===== src/rtl/whack_pkg.sv =====
`default_nettype none
// ============================================================================
//  Module      : whack_pkg
//  Description : Shared types and constants for the whack-a-mole round
//                controller and its helpers.
//  Revision    : 1.0 - initial release
// ============================================================================
package whack_pkg;

    // Number of mole lanes on the board.
    localparam int LANES = 5;

    // Consecutive invalid RNG samples tolerated before falling back.
    localparam int MAX_RETRIES = 3;

    // Lane used when the RNG keeps returning non-one-hot values.
    localparam logic [LANES-1:0] FALLBACK_TARGET = 5'b00001;

    // Round controller states.
    typedef enum logic [2:0] {
        ST_IDLE    = 3'd0,
        ST_REQUEST = 3'd1,
        ST_CAPTURE = 3'd2,
        ST_SHOW    = 3'd3,
        ST_GAP     = 3'd4,
        ST_DONE    = 3'd5
    } state_t;

    // True when exactly one bit of the (zero-extended) vector is set.
    function automatic logic is_onehot(input logic [31:0] vec);
        return (vec != 32'd0) && ((vec & (vec - 32'd1)) == 32'd0);
    endfunction

endpackage : whack_pkg
`default_nettype wire


===== src/rtl/button_edge_det.sv =====
`default_nettype none
// ============================================================================
//  Module      : button_edge_det
//  Description : Per-bit rising-edge detector. Keeps the previous sample of
//                a level bus and flags bits that went 0 -> 1 this cycle.
//  Revision    : 1.0 - initial release
// ============================================================================
module button_edge_det #(
    parameter int WIDTH = 5
) (
    input  logic             clock,
    input  logic             reset,
    input  logic [WIDTH-1:0] level,
    output logic [WIDTH-1:0] rise
);

    logic [WIDTH-1:0] level_q;

    // Previous-cycle sample of the level bus, taken every cycle.
    always_ff @(posedge clock or negedge reset) begin
        if (!reset) begin
            level_q <= '0;
        end else begin
            level_q <= level;
        end
    end

    // A bit rises when it is high now and was low last cycle.
    always_comb begin
        rise = level & ~level_q;
    end

endmodule : button_edge_det
`default_nettype wire


===== src/rtl/whack_round_ctrl.sv =====
`default_nettype none
// ============================================================================
//  Module      : whack_round_ctrl
//  Description : Game-round controller. Requests a one-hot mole from the RNG,
//                lights it for a hit window, judges button presses (with an
//                anti-mash rule) and tallies hits/misses over a game.
//  Options     : WHACK_DIFFICULTY_RAMP_EN - shrink the hit window after
//                each hit, down to a quarter of TIMEOUT_CYCLES.
//  Revision    : 1.0 - initial release
// ============================================================================
module whack_round_ctrl
    import whack_pkg::*;
#(
    parameter int LANES          = whack_pkg::LANES,
    parameter int ROUNDS         = 20,
    parameter int TIMEOUT_CYCLES = 50000000,
    parameter int GAP_CYCLES     = 12500000,
    parameter int SCORE_W        = 8
) (
    input  logic               clock,
    input  logic               reset,
    input  logic               start,
    input  logic [LANES-1:0]   target_onehot,
    input  logic [LANES-1:0]   buttons,
    output logic               gen_req,
    output logic [LANES-1:0]   mole_leds,
    output logic [SCORE_W-1:0] hits,
    output logic [SCORE_W-1:0] misses,
    output logic               busy,
    output logic               game_done
);

    localparam int TIMER_MAX = (TIMEOUT_CYCLES > GAP_CYCLES) ? TIMEOUT_CYCLES : GAP_CYCLES;
    localparam int TIMER_W   = (TIMER_MAX > 1) ? $clog2(TIMER_MAX) : 1;
    localparam int ROUND_W   = $clog2(ROUNDS + 1);
    localparam int RETRY_W   = $clog2(MAX_RETRIES + 1);

    localparam logic [TIMER_W-1:0] TIMEOUT_LOAD = TIMER_W'(TIMEOUT_CYCLES - 1);
    localparam logic [TIMER_W-1:0] GAP_LOAD     = TIMER_W'(GAP_CYCLES - 1);
    localparam logic [SCORE_W-1:0] SCORE_MAX    = {SCORE_W{1'b1}};

    state_t             state, state_next;
    logic [LANES-1:0]   target, target_next;
    logic [TIMER_W-1:0] timer, timer_next;
    logic [ROUND_W-1:0] round_cnt, round_next;
    logic [RETRY_W-1:0] retry_cnt, retry_next;
    logic               cap_wait, cap_wait_next;
    logic [SCORE_W-1:0] hits_next, misses_next;
    logic               game_done_next;
    logic [TIMER_W-1:0] window_load;
    logic [LANES-1:0]   edges;

`ifdef WHACK_DIFFICULTY_RAMP_EN
    localparam int WIN_W = $clog2(TIMEOUT_CYCLES + 1);
    localparam logic [WIN_W-1:0] WIN_START = WIN_W'(TIMEOUT_CYCLES);
    localparam logic [WIN_W-1:0] WIN_STEP  = WIN_W'(TIMEOUT_CYCLES / 16);
    localparam logic [WIN_W-1:0] WIN_FLOOR = WIN_W'(TIMEOUT_CYCLES / 4);

    logic [WIN_W-1:0] window, window_next;

    // Current hit-window length; restarts at full length on every new game.
    always_ff @(posedge clock or negedge reset) begin
        if (!reset) begin
            window <= '0;
        end else begin
            window <= window_next;
        end
    end

    // Timer is loaded with one less than the window so SHOW lasts window cycles.
    always_comb begin
        window_load = TIMER_W'(window - WIN_W'(1));
    end
`else
    // Fixed window when the difficulty ramp is not built.
    always_comb begin
        window_load = TIMEOUT_LOAD;
    end
`endif

    button_edge_det #(
        .WIDTH (LANES)
    ) u_edge_det (
        .clock (clock),
        .reset (reset),
        .level (buttons),
        .rise  (edges)
    );

    // State and datapath registers; everything returns to zero on reset.
    always_ff @(posedge clock or negedge reset) begin
        if (!reset) begin
            state     <= ST_IDLE;
            target    <= '0;
            timer     <= '0;
            round_cnt <= '0;
            retry_cnt <= '0;
            cap_wait  <= 1'b0;
            hits      <= '0;
            misses    <= '0;
            game_done <= 1'b0;
        end else begin
            state     <= state_next;
            target    <= target_next;
            timer     <= timer_next;
            round_cnt <= round_next;
            retry_cnt <= retry_next;
            cap_wait  <= cap_wait_next;
            hits      <= hits_next;
            misses    <= misses_next;
            game_done <= game_done_next;
        end
    end

    // Next-state logic and the per-state datapath updates.
    always_comb begin
        state_next     = state;
        target_next    = target;
        timer_next     = timer;
        round_next     = round_cnt;
        retry_next     = retry_cnt;
        cap_wait_next  = cap_wait;
        hits_next      = hits;
        misses_next    = misses;
        game_done_next = 1'b0;
`ifdef WHACK_DIFFICULTY_RAMP_EN
        window_next    = window;
`endif

        case (state)
            ST_IDLE, ST_DONE: begin
                if (start) begin
                    hits_next   = '0;
                    misses_next = '0;
                    round_next  = '0;
                    state_next  = ST_REQUEST;
`ifdef WHACK_DIFFICULTY_RAMP_EN
                    window_next = WIN_START;
`endif
                end
            end

            ST_REQUEST: begin
                // The RNG advances on this cycle's strobe; skip one cycle
                // before trusting its output.
                cap_wait_next = 1'b1;
                state_next    = ST_CAPTURE;
            end

            ST_CAPTURE: begin
                if (cap_wait) begin
                    cap_wait_next = 1'b0;
                end else if (is_onehot(32'(target_onehot))) begin
                    target_next = target_onehot;
                    timer_next  = window_load;
                    retry_next  = '0;
                    state_next  = ST_SHOW;
                end else if (retry_cnt == RETRY_W'(MAX_RETRIES - 1)) begin
                    // RNG looks stuck; keep the game moving on a known lane.
                    target_next = LANES'(FALLBACK_TARGET);
                    timer_next  = window_load;
                    retry_next  = '0;
                    state_next  = ST_SHOW;
                end else begin
                    retry_next = retry_cnt + RETRY_W'(1);
                    state_next = ST_REQUEST;
                end
            end

            ST_SHOW: begin
                // Press judgement outranks timeout; any wrong-lane edge is a
                // miss even if the target lane rose in the same cycle.
                if ((edges & ~target) != '0) begin
                    if (misses != SCORE_MAX) begin
                        misses_next = misses + SCORE_W'(1);
                    end
                    timer_next = GAP_LOAD;
                    state_next = ST_GAP;
                end else if ((edges & target) != '0) begin
                    if (hits != SCORE_MAX) begin
                        hits_next = hits + SCORE_W'(1);
                    end
`ifdef WHACK_DIFFICULTY_RAMP_EN
                    if (window >= WIN_FLOOR + WIN_STEP) begin
                        window_next = window - WIN_STEP;
                    end else begin
                        window_next = WIN_FLOOR;
                    end
`endif
                    timer_next = GAP_LOAD;
                    state_next = ST_GAP;
                end else if (timer == '0) begin
                    if (misses != SCORE_MAX) begin
                        misses_next = misses + SCORE_W'(1);
                    end
                    timer_next = GAP_LOAD;
                    state_next = ST_GAP;
                end else begin
                    timer_next = timer - TIMER_W'(1);
                end
            end

            ST_GAP: begin
                if (timer == '0) begin
                    round_next = round_cnt + ROUND_W'(1);
                    if (round_next == ROUND_W'(ROUNDS)) begin
                        game_done_next = 1'b1;
                        state_next     = ST_DONE;
                    end else begin
                        state_next = ST_REQUEST;
                    end
                end else begin
                    timer_next = timer - TIMER_W'(1);
                end
            end

            default: begin
                state_next = ST_IDLE;
            end
        endcase
    end

    // State-decoded outputs; they drop as soon as reset forces IDLE.
    always_comb begin
        gen_req   = (state == ST_REQUEST);
        mole_leds = (state == ST_SHOW) ? target : '0;
        busy      = (state != ST_IDLE) && (state != ST_DONE);
    end

endmodule : whack_round_ctrl
`default_nettype wire

===== config.mk =====
export PLATFORM = asap7
export DESIGN_NAME = whack_round_ctrl
export DESIGN_NICKNAME = d
export VERILOG_FILES = /design/src/rtl/whack_pkg.sv /design/src/rtl/button_edge_det.sv /design/src/rtl/whack_round_ctrl.sv
export SDC_FILE = /design/constraint.sdc
export NUM_CORES = 1
export LEC_CHECK = 0
export ABC_CLOCK_PERIOD_IN_PS = 1125
export BUFFER_PORTS_ARGS = -buffer_cell BUFx2_ASAP7_75t_R
export CORE_ASPECT_RATIO = 0.5
export CORE_MARGIN = 1
export CORE_UTILIZATION = 60
export CORNER = WC
export CTS_BUF_LIST = BUFx4_ASAP7_75t_R BUFx8_ASAP7_75t_R
export DETAILED_ROUTE_END_ITERATION = 8
export PLACE_DENSITY = 0.92
export SLEW_MARGIN = 5
export SYNTH_ARGS = -nofsm -noshare
export SYNTH_HDL_FRONTEND = slang
export SYNTH_SLANG_ARGS = --single-unit

===== constraint.sdc =====
# times in ps, capacitances in fF
create_clock -name clock -period 1125 [get_ports clock]
set_clock_uncertainty 5 [all_clocks]
set_input_delay 56.25 -clock clock [delete_from_list [all_inputs] [get_ports clock]]
set_output_delay 56.25 -clock clock [all_outputs]
set_load 1 [all_outputs]

===== asap7_excerpts/config.mk =====
# From asap7/config.mk (excerpt)
# The design's config.mk overrides what is set with ?=.
export DONT_USE_CELLS          = *x1p*_ASAP7* *xp*_ASAP7*
export DONT_USE_CELLS          += SDF* ICG*
export PLACE_DENSITY ?= 0.60
export MIN_ROUTING_LAYER       ?= M2
export MIN_CLK_ROUTING_LAYER   ?= M4
export MAX_ROUTING_LAYER       ?= M7

===== asap7_excerpts/tech.lef =====
# From asap7/lef/asap7_tech_1x_201209.lef (excerpt)
LAYER M1
  TYPE ROUTING ;
  DIRECTION VERTICAL ;
  PITCH 0.036 ;
  WIDTH 0.018 ;
END M1
LAYER M2
  TYPE ROUTING ;
  DIRECTION HORIZONTAL ;
  WIDTH 0.018 ;
  PITCH 0.045 0.036 ;
END M2
LAYER M3
  TYPE ROUTING ;
  DIRECTION VERTICAL ;
  PITCH 0.036 ;
  WIDTH 0.018 ;
END M3
LAYER M4
  TYPE ROUTING ;
  DIRECTION HORIZONTAL ;
  PITCH 0.048 ;
  WIDTH 0.024 ;
END M4
LAYER M5
  TYPE ROUTING ;
  DIRECTION VERTICAL ;
  PITCH 0.048 ;
  WIDTH 0.024 ;
END M5
LAYER M6
  TYPE ROUTING ;
  DIRECTION HORIZONTAL ;
  PITCH 0.064 ;
  WIDTH 0.032 ;
END M6
LAYER M7
  TYPE ROUTING ;
  DIRECTION VERTICAL ;
  PITCH 0.064 ;
  WIDTH 0.032 ;
  TYPE ROUTING ;
  DIRECTION VERTICAL ;
END M7
# From asap7/lef/asap7sc7p5t_28_R_1x_220121a.lef (excerpt)
SITE asap7sc7p5t
  CLASS CORE ;
  SIZE 0.054 BY 0.270 ;
END asap7sc7p5t

===== asap7_excerpts/setRC.tcl =====
# From asap7/setRC.tcl (excerpt)
# kohm/um and fF/um, for estimates until the routed wires are extracted.
set_layer_rc -layer M2 -resistance 4.62311E-02 -capacitance 1.84542E-01
set_layer_rc -layer M3 -resistance 3.63251E-02 -capacitance 1.53955E-01
set_layer_rc -layer M4 -resistance 2.03083E-02 -capacitance 1.89434E-01
set_layer_rc -layer M5 -resistance 1.93005E-02 -capacitance 1.71593E-01
set_layer_rc -layer M6 -resistance 1.18619E-02 -capacitance 1.76146E-01
set_layer_rc -layer M7 -resistance 1.25311E-02 -capacitance 1.47030E-01
set_wire_rc -signal -resistance 3.23151E-02 -capacitance 1.73323E-01
set_wire_rc -clock -resistance 5.13971E-02 -capacitance 1.44549E-01

===== asap7_excerpts/cells.lib =====
/* Parts of the Liberty data used for synthesis and timing (excerpt, values as in the source). It
   holds, for a selection of cell families, the type with the most instances after synthesis of the
   first run. Some cells of the worst setup path after synthesis of the first run are included. Some
   of that path's arcs have their delay table, with only the index points near the path's slews and
   loads. Units and nominal conditions, the same in each file, are given once. Everything else is
   left out. */
/* asap7/lib/NLDM/asap7sc7p5t_AO_RVT_SS_nldm_211120.lib.gz */
library (asap7sc7p5t_AO_RVT_SS_nldm_211120) {
  delay_model : table_lookup;
  capacitive_load_unit (1,ff);
  leakage_power_unit : "1pW";
  time_unit : "1ps";
  voltage_unit : "1V";
  nom_temperature : 100;
  nom_voltage : 0.63;
  operating_conditions (PVT_0P63V_100C) {
    process : 1;
    temperature : 100;
    voltage : 0.63;
  }
  lu_table_template (delay_template_7x7_x1) {
    variable_1 : input_net_transition;
    variable_2 : total_output_net_capacitance;
  }
  cell (AO21x1_ASAP7_75t_R) {
    area : 0.08748;
    leakage_power () {
      value : 1595.57;
    }
    pin (Y) {
      direction : output;
      function : "(A1 * A2) + (B)";
    }
    pin (A1) {
      direction : input;
      capacitance : 0.514506;
    }
    pin (A2) {
      direction : input;
      capacitance : 0.528252;
    }
    pin (B) {
      direction : input;
      capacitance : 0.529141;
    }
  }
  cell (AOI211x1_ASAP7_75t_R) {
    area : 0.17496;
    pin (Y) {
      direction : output;
      function : "(!A1 * !B * !C) + (!A2 * !B * !C)";
      timing () {
        related_pin : "A1";
        timing_sense : negative_unate;
        timing_type : combinational;
        cell_fall (delay_template_7x7_x1) {
          index_1 ("40, 80, 160");
          index_2 ("0.72, 1.44");
          values ( \
            "29.0513, 35.7462", \
            "37.3267, 45.2822", \
            "50.3652, 59.7646" \
          );
        }
      }
    }
    pin (A1) {
      direction : input;
      capacitance : 0.760731;
    }
    pin (A2) {
      direction : input;
      capacitance : 0.842862;
    }
    pin (B) {
      direction : input;
      capacitance : 0.820116;
    }
    pin (C) {
      direction : input;
      capacitance : 0.904409;
    }
  }
}
/* asap7/lib/NLDM/asap7sc7p5t_INVBUF_RVT_SS_nldm_220122.lib.gz */
library (asap7sc7p5t_INVBUF_RVT_SS_nldm_211120) {
  cell (INVx1_ASAP7_75t_R) {
    area : 0.04374;
    leakage_power () {
      value : 707.158;
    }
    pin (Y) {
      direction : output;
      function : "!A";
    }
    pin (A) {
      direction : input;
      capacitance : 0.578766;
    }
  }
}
/* asap7/lib/NLDM/asap7sc7p5t_OA_RVT_SS_nldm_211120.lib.gz */
library (asap7sc7p5t_OA_RVT_SS_nldm_211120) {
  cell (OAI21x1_ASAP7_75t_R) {
    area : 0.11664;
    leakage_power () {
      value : 1909.21;
    }
    pin (Y) {
      direction : output;
      function : "(!A1 * !A2) + (!B)";
    }
    pin (A1) {
      direction : input;
      capacitance : 1.02824;
    }
    pin (A2) {
      direction : input;
      capacitance : 0.874367;
    }
    pin (B) {
      direction : input;
      capacitance : 1.16756;
    }
  }
}
/* asap7/lib/NLDM/asap7sc7p5t_SEQ_RVT_SS_nldm_220123.lib */
library (asap7sc7p5t_SEQ_RVT_SS_nldm_220123) {
  cell (DFFASRHQNx1_ASAP7_75t_R) {
    area : 0.37908;
    leakage_power () {
      value : 4004.39;
    }
    pin (QN) {
      direction : output;
      function : "IQN";
    }
    pin (CLK) {
      direction : input;
      capacitance : 0.433982;
    }
    pin (D) {
      direction : input;
      capacitance : 0.527811;
    }
    pin (RESETN) {
      direction : input;
      capacitance : 0.704025;
    }
    pin (SETN) {
      direction : input;
      capacitance : 1.02641;
    }
    ff (IQN,IQNN) {
      clear : "!SETN";
      clocked_on : "CLK";
      next_state : "!D";
      preset : "!RESETN";
    }
  }
}
/* asap7/lib/NLDM/asap7sc7p5t_SIMPLE_RVT_SS_nldm_211120.lib.gz */
library (asap7sc7p5t_SIMPLE_RVT_SS_nldm_211120) {
  lu_table_template (delay_template_7x7_x1) {
    variable_1 : input_net_transition;
    variable_2 : total_output_net_capacitance;
  }
  cell (AND5x2_ASAP7_75t_R) {
    area : 0.2916;
    pin (Y) {
      direction : output;
      function : "(A * B * C * D * E)";
      timing () {
        related_pin : "D";
        timing_sense : positive_unate;
        timing_type : combinational;
        cell_rise (delay_template_7x7_x1) {
          index_1 ("20, 40, 80");
          index_2 ("5.76, 11.52");
          values ( \
            "77.0721, 97.7209", \
            "81.3742, 102.07", \
            "88.4085, 109.119" \
          );
        }
      }
    }
    pin (A) {
      direction : input;
      capacitance : 0.930814;
    }
    pin (B) {
      direction : input;
      capacitance : 0.885103;
    }
    pin (C) {
      direction : input;
      capacitance : 0.912315;
    }
    pin (D) {
      direction : input;
      capacitance : 0.881985;
    }
    pin (E) {
      direction : input;
      capacitance : 0.86807;
    }
  }
  cell (NAND2x1_ASAP7_75t_R) {
    area : 0.08748;
    leakage_power () {
      value : 1019.9;
    }
    pin (Y) {
      direction : output;
      function : "(!A) + (!B)";
      timing () {
        related_pin : "B";
        timing_sense : negative_unate;
        timing_type : combinational;
        cell_rise (delay_template_7x7_x1) {
          index_1 ("20, 40");
          index_2 ("0.72, 1.44, 2.88");
          values ( \
            "17.548, 22.3197, 31.8669", \
            "23.1055, 29.3877, 39.2225" \
          );
        }
      }
    }
    pin (A) {
      direction : input;
      capacitance : 0.924899;
    }
    pin (B) {
      direction : input;
      capacitance : 0.924444;
    }
  }
  cell (OR3x1_ASAP7_75t_R) {
    area : 0.08748;
    pin (Y) {
      direction : output;
      function : "(A) + (B) + (C)";
      timing () {
        related_pin : "B";
        timing_sense : positive_unate;
        timing_type : combinational;
        cell_fall (delay_template_7x7_x1) {
          index_1 ("40, 80");
          index_2 ("0.72, 1.44");
          values ( \
            "49.9718, 55.5064", \
            "57.4705, 63.2275" \
          );
        }
      }
    }
    pin (A) {
      direction : input;
      capacitance : 0.549179;
    }
    pin (B) {
      direction : input;
      capacitance : 0.510903;
    }
    pin (C) {
      direction : input;
      capacitance : 0.511424;
    }
  }
}

### Cells and area after synthesis of the first run, for the excerpt's cell types

Cells by type
* DFFASRHQNx1: count 64, total area 24.261 µm²
* INVx1: count 55, total area 2.406 µm²
* AO21x1: count 35, total area 3.062 µm²
* NAND2x1: count 26, total area 2.274 µm²
* OAI21x1: count 25, total area 2.916 µm²
* OR3x1: count 22, total area 1.925 µm²
* AOI211x1: count 4, total area 0.700 µm²
* AND5x2: count 2, total area 0.583 µm²
* other types (31): count 183, total area 19.085 µm²
* total: count 416, total area 57.212 µm²

### Worst setup path after synthesis of the first run, arc by arc

Ideal clock, no wire load.

* path kind: flip-flop to flip-flop
* clock arrival at the launching flip-flop: 0.0 ps

Arcs
* DFFASRHQNx1: pins CLK -> QN, edge in and out rise -> rise, input slew 0.0 ps, output load 3.72 fF, cell delay 101.7 ps, output arrival 101.7 ps
* AND4x1: pins A -> Y, edge in and out rise -> rise, input slew 73.5 ps, output load 2.37 fF, cell delay 70.3 ps, output arrival 171.9 ps
* AND5x2: pins D -> Y, edge in and out rise -> rise, input slew 46.7 ps, output load 5.16 fF, cell delay 80.4 ps, output arrival 252.3 ps
* AOI211x1: pins A1 -> Y, edge in and out rise -> fall, input slew 51.7 ps, output load 1.02 fF, cell delay 34.4 ps, output arrival 286.7 ps
* OR3x1: pins B -> Y, edge in and out fall -> fall, input slew 40.9 ps, output load 1.12 fF, cell delay 53.2 ps, output arrival 339.9 ps
* BUFx6f: pins A -> Y, edge in and out fall -> fall, input slew 24.4 ps, output load 7.26 fF, cell delay 35.2 ps, output arrival 375.1 ps
* OR5x1: pins E -> Y, edge in and out fall -> fall, input slew 19.6 ps, output load 0.92 fF, cell delay 75.6 ps, output arrival 450.7 ps
* NAND2x1: pins B -> Y, edge in and out fall -> rise, input slew 28.9 ps, output load 0.53 fF, cell delay 18.6 ps, output arrival 469.3 ps

* arrival time: 469.3 ps
* data required time: 1083.6 ps
* path slack: 614.3 ps

==> impl_results.md, run 1 <==
- Slew @ Worst Pin: 222 ps
- Final nets: 535
- GRT Residual Overflow: 0
- Max-cap violations: 0
- Critical Path Slowest Stage Cell: DFFASRHQNx1
- Mean Syn Cell Area: 0.138 sq um
- R2R cell count: 7
- Max Freq: between 1.5 and 2 GHz
- Worst Path Buf+Inv: 2
- Unrepaired setup endpoints after global routing: no
- Worst Hold End: u_edge_det.level_q[0]
- VDD IR max: 0.00121 V
- Netlist Area Pre-Place: roughly 57 sq um
- Synth Instances: 416
- Kind of critical path: register to register
- WHS Path Cells: 3
- M3 Resource Use GR: 18.9%
- Critical Path RT: 1181 ps
- Number of global-route vias before repair: 3,876
- Gp weighted congestion: ~0.60
- Unique masters post-synth: 39
- Hold path startpoint: buttons[0]
- Clock Sink Count: 64
- Synth Warn #: 1
- Min-Delay Path Class: input port to register
- Initial DRT Pass Iterations: 4
- Ant diodes: 0
- Cell with the most instances after synthesis: DFFASRHQNx1
- Startpoint types: register
- Ranking of synthesized cells by area: DFFASRHQNx1, AO21x1, OAI21x1, INVx1, NAND2x1
- Clock latency on the worst-skew pair: about 91 ps
- R2R Path Start: state[0]
- Fill cells: 467
- Post-synth top area cell: DFFASRHQNx1
- Largest net degree at the start of global routing: 34
- Final WL: 1080 um
- Post-CTS sizing: 0
- Crit. End Element: register
- Sequential share of the synthesized area: 42.4%
- Critical R2R Capture: timer[3]
- Share of post-route cells with drive strength above 1: 24.1%
- IO buf count: 36
- Post-CTS Setup Bufs: 0
- Asr flop ratio synth: 100%
- DP Wirelength: 760 um
- Area of the core: a little over 90 sq um
- CTS tree: built
- Drt drc: 0
- Ports: 37
- Slew HR: 30.8%
- DR vias/cell: 7.64
- Crit-path max FO: 33
- Final worst-path cycle share: 55.4%
- CP peak stage delay: ~130 ps
- Htree depth: 3
- Minimum clock period: 624 ps
- CTS Root Cell: BUFx4
- Clock tree buffer depth: 2
- Pleak: 640 nW
- Die height: 8.91 um
- Compound-Gate Fraction of Synth Area: 24.4%
- Die width: 15.8 um
- Register-to-register setup slack: 501 ps
- Levels on crit path: 7
- Die area: ~140 sq um
- Total power: 0.000198 W
- PD cells: 3050 nW/um^2
- Post-layout instance area: 64.8 sq um
- CP top delay family: buffers and inverters
- Avg WL per Cell: 1.88 um
- Crit path DAT: 680 ps
- First-pass GRT wire length: roughly 1800 um
- Crit path cell chain: INVx1, OR3x1, OA21x2, AOI211x1, BUFx2, AND2x2, AO221x1
- Synth Register Bits: 64
- Setup_tns: 0 ps
- GRT Total Usage: 9.76%
- Busiest layer in global routing: M2
- Row count: 25
- Largest family of logic cells by synthesized area: simple AND/OR/NAND/NOR gates
- DR vias: 4,403
- Clock slew at reported path FFs: 33 ps
- Routing usage on M4: 3.12%
- Layout area overhead: 13.3%
- Fin. Hold Viols: 0
- Ys flop type: DFFASRHQNx1
- Endpoints failing setup: 0
- Hold_buf cts: 17
- Starting density of the core: between 60% and 70%
- Initial detailed-routing violation count: 104
- Simple-Gate Fraction of Synth Area: 24.5%
- Status: finished clean
- Post-synth top cells: DFFASRHQNx1, INVx1, AO21x1, NAND2x1, OAI21x1
- CTS Buf Count: 9
- Adder-cell share of the synthesized area: 0%
- Minimum hold slack: 16.4 ps
- Post-placement cell area: just over 60 sq um
- Grt M2 use: 23.1%
- Post-synthesis xor/xnor area fraction: less than 1%
- Post-synth top area share: between 40% and 50%
- Slew Viols, Final: 0
- Routed Antenna Nets: 0
-- tightest hold or removal path: cells and delay by family --
family	cells	cell delay (ps)
buffers and inverters	3	82
-- report_power, final --
| group | internal (W) | switching (W) |
|---|---|---|
| combinational | 0.0000395 | 0.0000542 |
| sequential | 0.0000552 | 0.0000139 |
| clock | 0.0000156 | 0.0000185 |
-- sequential cells by signal, summed over array words and instances (netlist names) --
name,count
state,3
game_done,1
timer,26
target,5
hits,8
u_edge_det.level_q,5
misses,8
cap_wait,1
retry_cnt,2
round_cnt,5
-- per-layer routing --
metal	up-vias	wire length [um]
M1	1617	-
M6	2	1
M2	2398	387
M7	-	0
M4	38	147
M3	345	518
M5	3	27
-- cell families after synthesis --
| kind of cell | count (synthesis) |
|---|---|
| DFF | 64 |
| xor gates and xnor gates | 2 |
| and+or+nand+nor | 146 |
| buffers and inverters | 80 |
| other | 1 |
| AOI/OAI and AO/OA | 123 |
-- per-stage QoR --
| step | cells | setup slack [ps] | util [%] |
|---|---|---|---|
| final | 576 | 501 | 69.8 |
| after global placement | 543 | 521 | 66.8 |
| after CTS | 575 | 511 | 69.7 |
| after detailed placement | 543 | 514 | 66.8 |
| after global routing | 576 | 482 | 69.8 |
| after floorplan | 479 | 614 | - |
-- worst max path at each step --
stage / start / end / slack (ps)
2_1_floorplan: timer[17] / misses[2] / 614
3_3_place_gp: timer[1] / target[3] / 521
3_5_place_dp: timer[1] / target[4] / 514
4_1_cts: timer[1] / target[4] / 511
5_1_grt: timer[1] / target[1] / 482
6_report: state[0] / timer[3] / 501
-- cells in the final DEF, fill, tap and decap left out, types with 7 or more instances in the layout --
cell type | Yosys | layout
DFFASRHQNx1 | 64 | 64
TIEHIx1 | 1 | 64
INVx1 | 55 | 55
BUFx2 | 14 | 55
AO21x1 | 35 | 35
NAND2x1 | 26 | 26
OAI21x1 | 25 | 25
AND3x1 | 24 | 24
OR3x1 | 22 | 22
AND2x2 | 19 | 19
AOI21x1 | 16 | 16
OA21x2 | 13 | 13
NOR2x1 | 12 | 12
AND4x1 | 11 | 11
OR4x1 | 10 | 10
BUFx4 | 0 | 10
OR2x2 | 7 | 7
-- layout make-up --
cell class | count | area (sq um) | area share (%)
Multi-Input combinational cell | 271 | 28.3 | 43.7
Tie cell | 64 | 2.80 | 4.32
Tap cell | 50 | 1.46 | 2.25
Sequential cell | 64 | 24.3 | 37.4
Clock buffer | 11 | 1.20 | 1.84
Inverter | 56 | 2.46 | 3.80
Timing Repair Buffer | 56 | 4.10 | 6.32
Clock inverter | 4 | 0.248 | 0.382
Power figures use the tool's default switching activity.
==> inputs of run 2 (changes only) <==
ABC_AREA = 1   (was not set)
ABC_CLOCK_PERIOD_IN_PS = 535   (was 1125)
CORE_UTILIZATION = 56   (was 60)
PLACE_DENSITY = 0.9   (was 0.92)
clock period = 535 ps   (was 1125 ps; I/O delays follow)
==> impl_results.md, run 2 <==
- Starting density of the core: between 50 and 60%
- DR vias: between 4k and 5k
- Cell with the most instances after synthesis: NAND2x1
- Initial DRT Pass Iterations: 3
- IO buf count: 36
- Place WS: ~25 ps
- Endpoints failing setup: 0
- Row count: 28
- Number of global-route vias before repair: 4,527
- CTS tree: built
- Post-synth top area cell: DFFASRHQNx1
- Routed Antenna Nets: 0
- Slew HR: 65.9%
- Max Freq: 1.93 GHz
- Critical Path RT: 591 ps
- Minimum clock period: roughly 520 ps
- Sequential share of the synthesized area: a little over a third
- Ports: 37
- CTS Root Cell: BUFx4
- Area of the core: between 100 and 150 sq um
- Final worst-path cycle share: 96.7%
- R2R cell count: 9
- Die height: 9.73 um
- Clock slew at reported path FFs: 37 ps
- Drt drc: 0
- Kind of critical path: register to register
- Asr flop ratio synth: 100%
- Avg WL per Cell: 1.77 um
- Startpoint types: register
- VDD IR max: approximately 0.0011 V
- Synth Instances: roughly 500
- DP Wirelength: 928 um
- CP endpoint: timer[7]
- Crit-path max FO: 9
- Most common cell after layout, fill and taps aside: BUFx2
- Slew Viols, Final: 0
- Register-to-register setup slack: 18 ps
- Die area: 170 sq um
- Die width: roughly 17 um
- Ant diodes: 0
- Ranking of synthesized cells by area: DFFASRHQNx1, OAI21x1, NAND2x1, NOR2x1, XOR2x2
- Unique masters post-synth: 34
- Crit path DAT: approximately 570 ps
- Max-cap violations: 0
- Crit. End Element: register
- Critical Path Start: state[0]
- Setup_tns: 0 ps
- Post-synth top cells: NAND2x1, DFFASRHQNx1, OAI21x1, INVx1, NOR2x1
- Post-synth top area share: 36.3%
- Top reg by flops: timer
- Slew @ Worst Pin: 109 ps
- Mean Syn Cell Area: between 0.1 and 0.15 sq um
- Initial detailed-routing violation count: 100
- Synth Warn #: 1
- GRT Total Usage: approximately a tenth
- Critical R2R Capture: timer[7]
- Number of flip-flops in the largest register: 26
- Fin. Hold Viols: 0
- CTS Buf Count: 9
- Clock Sink Count: 64
- Clock tree buffer depth: 2
- Status: finished clean
- Fill cells: 543
- Clock latency on the worst-skew pair: 93 ps
- Ys flop type: DFFASRHQNx1
- Htree depth: 3
- Final worst slack: 17.8 ps
- Layout area overhead: 18.0%
- Unrepaired setup endpoints after global routing: no
- Final WL: 1270 um
- GRT Residual Overflow: 0
- Final nets: 670
- First-pass GRT wire length: 2110 um
- Largest net degree at the start of global routing: 44
- Total power: about 0.00016 W
- DR vias/cell: 6.75
- R2R Path Start: state[0]
- Gp weighted congestion: about 0.57
- Minimum hold slack: about 8.2 ps
- Min-Delay Path Class: input port to register
- Commonest non-fill, non-tap cells in the layout: BUFx2, NAND2x1, DFFASRHQNx1, TIEHIx1, OAI21x1
- Biggest regs: timer: 26 flops, hits: 8 flops, misses: 8 flops
- Share of post-route cells with drive strength above 1: 28.2%
- PD cells: just over 2000 nW/um^2
- Pleak: ~950 nW
- Synth Register Bits: 64
- Netlist Area Pre-Place: between 60 and 70 sq um
==> run 2: changes by cell type in the layout (fill, tap and decap cells not counted), moves of 9 or more <==
| cell | previous run | this run |
|---|---|---|
| NOR2x1 | 12 | 48 |
| NAND3x1 | 1 | 10 |
| NAND2x1 | 26 | 77 |
| XOR2x2 | 1 | 19 |
| OA21x2 | 13 | 3 |
| BUFx2 | 55 | 94 |
| OAI21x1 | 25 | 63 |
| AO21x1 | 35 | 14 |
==> run 2: metrics by stage <==
step                      utilization [%]  cells  area (sq um)
after floorplan                         -    559          69.6
after global placement               64.4    669          74.9
after detailed placement             64.4    669          74.9
after CTS                            67.6    715          78.7
after global routing                 67.8    718          78.9
final                                67.8    718          78.9
==> run 2: critical path, cell delays in order (launching register included) <==
cell	delay, ps
DFFASRHQNx1	115
INVx3	40
NOR2x1	42
NAND2x1	50
INVx2	37
OAI21x1	30
AOI21x1	37
BUFx2	65
OR2x2	48
OAI21x1	12
==> run 2: metal layers <==
layer  vias up  routed length, um  GRT usage, %
M1        1871                  -             -
M2        2600                430          21.6
M3         333                658          19.9
M4          41                148          2.34
M5           0                 35          2.34
M6           0                  0             0
M7           -                  0             0
==> run 2: repair_timing <==
| action | in CTS | in global routing |
|---|---|---|
| hold buffers | 30 | 0 |
| endpoints found under the setup margin | 0 | 2 |
| endpoints found under the hold margin | 61 | 0 |
| setup buffers | 0 | 3 |
==> run 2: how the worst min path moves through the flow <==
stage | from | end | slack (ps) | depth (start not counted)
6_report | buttons[2] | u_edge_det.level_q[2] | 8 | 4
5_1_grt | buttons[2] | u_edge_det.level_q[2] | 6 | 4
4_1_cts | buttons[2] | u_edge_det.level_q[2] | 5 | 4
3_5_place_dp | buttons[2] | u_edge_det.level_q[2] | 31 | 1
3_3_place_gp | buttons[1] | u_edge_det.level_q[1] | 30 | 1
2_1_floorplan | reset | cap_wait | -6 | 0
==> run 2: cells by family (layout without fill, tap and decap cells) <==
group / Yosys count / count (layout) / share of synthesized area [%]
flops: 64 / 64 / 36.3
xor+xnor: 28 / 28 / 6.72
buf+inv: 73 / 176 / 6.26
compound gates: 117 / 117 / 20.5
simple gates: 213 / 213 / 30.2
other cells: 1 / 64 / 0.0654
==> run 2: cell type report <==
cell class / instances / area, sq um / share of cell area, %
Inverter: 58 / 2.62 / 3.33
Clock buffer: 9 / 0.919 / 1.16
Tie cell: 64 / 2.80 / 3.55
Timing Repair Buffer: 102 / 7.73 / 9.79
Tap cell: 56 / 1.63 / 2.07
Sequential cell: 64 / 24.3 / 30.7
Multi-Input combinational cell: 358 / 38.4 / 48.6
Clock inverter: 7 / 0.569 / 0.721
==> run 2: power by group <==
group	switching [W]	internal [W]	total, W
Sequential	0.000000216	0.0000749	0.0000752
Clock	0.0000441	0.0000284	0.0000726
Combinational	0.00000912	0.00000475	0.0000146
Total	0.0000535	0.000108	0.000162
==> inputs of run 3 (changes only) <==
BUFFER_PORTS_ARGS = not set   (was -buffer_cell BUFx2_ASAP7_75t_R)
CORE_UTILIZATION = 59   (was 56)
DONT_BUFFER_PORTS = 1   (was not set)
==> impl_results.md, run 3 (synthesis gave the netlist of run 2 again) <==
- Multi-input gate area: 38.4 sq um
- Layout area overhead: 14.8%
- Crit path DAT: 572 ps
- Slew @ Worst Pin: 141 ps
- Number of flip-flops in the largest register: 26
- Status: finished clean
- Startpoint types: register
- Critical Path Slowest Stage Cell: DFFASRHQNx1
- Slew Viols, Final: 0
- Final WL: 1290 um
- Unrepaired setup endpoints after global routing: no
- Minimum clock period: 513 ps
- Crit. End Element: register
- Clock tree buffer depth: 2
- Pleak: 895 nW
- First-pass GRT wire length: 2140 um
- Ant diodes: 0
- Layout Cells excl Fill: 684
- Max Freq: 1.95 GHz
- Slew HR: 56.1%
- CP top delay family: simple AND/OR/NAND/NOR gates
- Clock Sink Count: 64
- Switching Fraction: 29.6%
- Fill cells: around 500
- Total power: about 0.00016 W
- Gp weighted congestion: slightly below 0.6
- Most common cell after layout, fill and taps aside: NAND2x1
- Die area: 163 sq um
- Area of the core: 109 sq um
- VDD IR max: 0.000871 V
- IO buf count: 0
- Final worst-path cycle share: 95.8%
- Sequential cell area: 24.3 sq um
- Crit path cell chain: NAND2x1, NOR2x2, NAND2x2, NOR2x2, NAND2x2, OAI21x1, NAND2x1, NOR2x2, NAND2x1, OA21x2
- Gate power share: under 10%
- M3 wire len: 657 um
- Drt drc: 0
- M4 wire len: 159 um
- Critical Path RT: 594 ps
- Endpoints failing setup: 0
- GRT Residual Overflow: 0
- Sequential share of power: 45.9%
- Max-cap violations: 0
- P_sw: 0.0000486 W
- CTS Buf Count: 9
- Initial DRT Pass Iterations: 4
- Htree depth: 3
- Biggest regs: timer: 26 flops, hits: 8 flops, misses: 8 flops
- Min-Delay Path Class: input port to register
- Commonest non-fill, non-tap cells in the layout: NAND2x1, DFFASRHQNx1, TIEHIx1, OAI21x1, BUFx2
- Die width: 17.1 um
- Largest net degree at the start of global routing: 65
- Avg WL per Cell: ~1.9 um
- Number of global-route vias before repair: between 4k and 5k
- Die height: ~9.5 um
- Placed cell count: between 600 and 700
- Routed Antenna Nets: 0
- CTS Root Cell: BUFx4
- Setup_tns: 0 ps
- Row count: 27
- Starting density of the core: 61.1%
- DR vias: between 4k and 5k
- Crit-path max FO: 9
- CTS tree: built
- PD cells: 2140 nW/um^2
- Kind of critical path: register to register
- Worst Path Buf+Inv: 0
- Initial detailed-routing violation count: 94
- GRT Total Usage: 10.2%
- Clock group share of total power: 46.0%
- Ports: 37
- CP peak stage delay: 115 ps
- Top reg by flops: timer
- Final nets: between 600 and 700
- Share of post-route cells with drive strength above 1: roughly a quarter
- Fin. Hold Viols: 0
- Clock slew at reported path FFs: roughly 33 ps
- DR vias/cell: about 7
- Wl on M2: 424 um
- DP Wirelength: 891 um
- Clock latency on the worst-skew pair: 92 ps
- Cell internal pwr: approximately 0.00011 W
- Minimum hold slack: 5.81 ps
- Highest routed layer: M5
## run 3: final timing paths
check / startpoint / to / slack [ps] / cells after the start
max: timer[3] / round_cnt[2] / 22 / 10
max in group asynchronous: reset / target[3] / 454 / 4
min in group asynchronous: reset / timer[1] / 17 / 4
min reg2reg: round_cnt[4] / round_cnt[4] / 87 / 1
min: buttons[1] / u_edge_det.level_q[1] / 6 / 4
max reg2reg: timer[3] / round_cnt[2] / 22 / 10
## run 3: metal layers
metal	GRT usage (%)	up-vias
M6	0	0
M3	21.6	351
M4	2.72	45
M5	2.38	0
M1	-	1808
M7	0	-
M2	23.0	2648
## run 3: power groups by stage
stage	sequential [W]	combinational, W	clock, W
after floorplan	0.0000774	0.00000661	0
after global placement	0.0000774	0.00000699	0
after detailed placement	0.0000774	0.00000704	0
after CTS	0.0000753	0.0000128	0.0000750
after global routing	0.0000753	0.0000142	0.0000787
final	0.0000754	0.0000134	0.0000756
## run 3: worst reg2reg max path, stage delays in order, from the launching register on
cell,delay (ps)
DFFASRHQNx1,115
NAND2x1,46
NOR2x2,33
NAND2x2,29
NOR2x2,31
NAND2x2,35
OAI21x1,31
NAND2x1,49
NOR2x2,50
NAND2x1,29
OA21x2,34
## run 3: area by class of cell
cell class	count	area share [%]
multi-input cells	358	50.0
flip-flops and latches	64	31.6
repair buffers	71	7.35
tie cells	64	3.65
inverters	58	3.42
well taps	54	2.05
clock buffers	12	1.69
clock inverters	3	0.285
## run 3: stage by stage
| step | setup WS, ps | cell area [sq um] | utilization (%) |
|---|---|---|---|
| floorplan | 15.7 | 69.6 | - |
| finish | 22.4 | 76.8 | 70.2 |
| detailed placement | 12.4 | 72.0 | 65.8 |
| CTS | 7.49 | 76.6 | 70.0 |
| global placement | 22.4 | 72.0 | 65.8 |
| global route | 0.0765 | 76.8 | 70.2 |
## run 3: what timing repair did
| action | in CTS | in global routing |
|---|---|---|
| setup buffers | 0 | 1 |
| hold buffers | 40 | 0 |
| setup endpoints to repair | 0 | 10 |
| endpoints found under the hold margin | 77 | 0 |
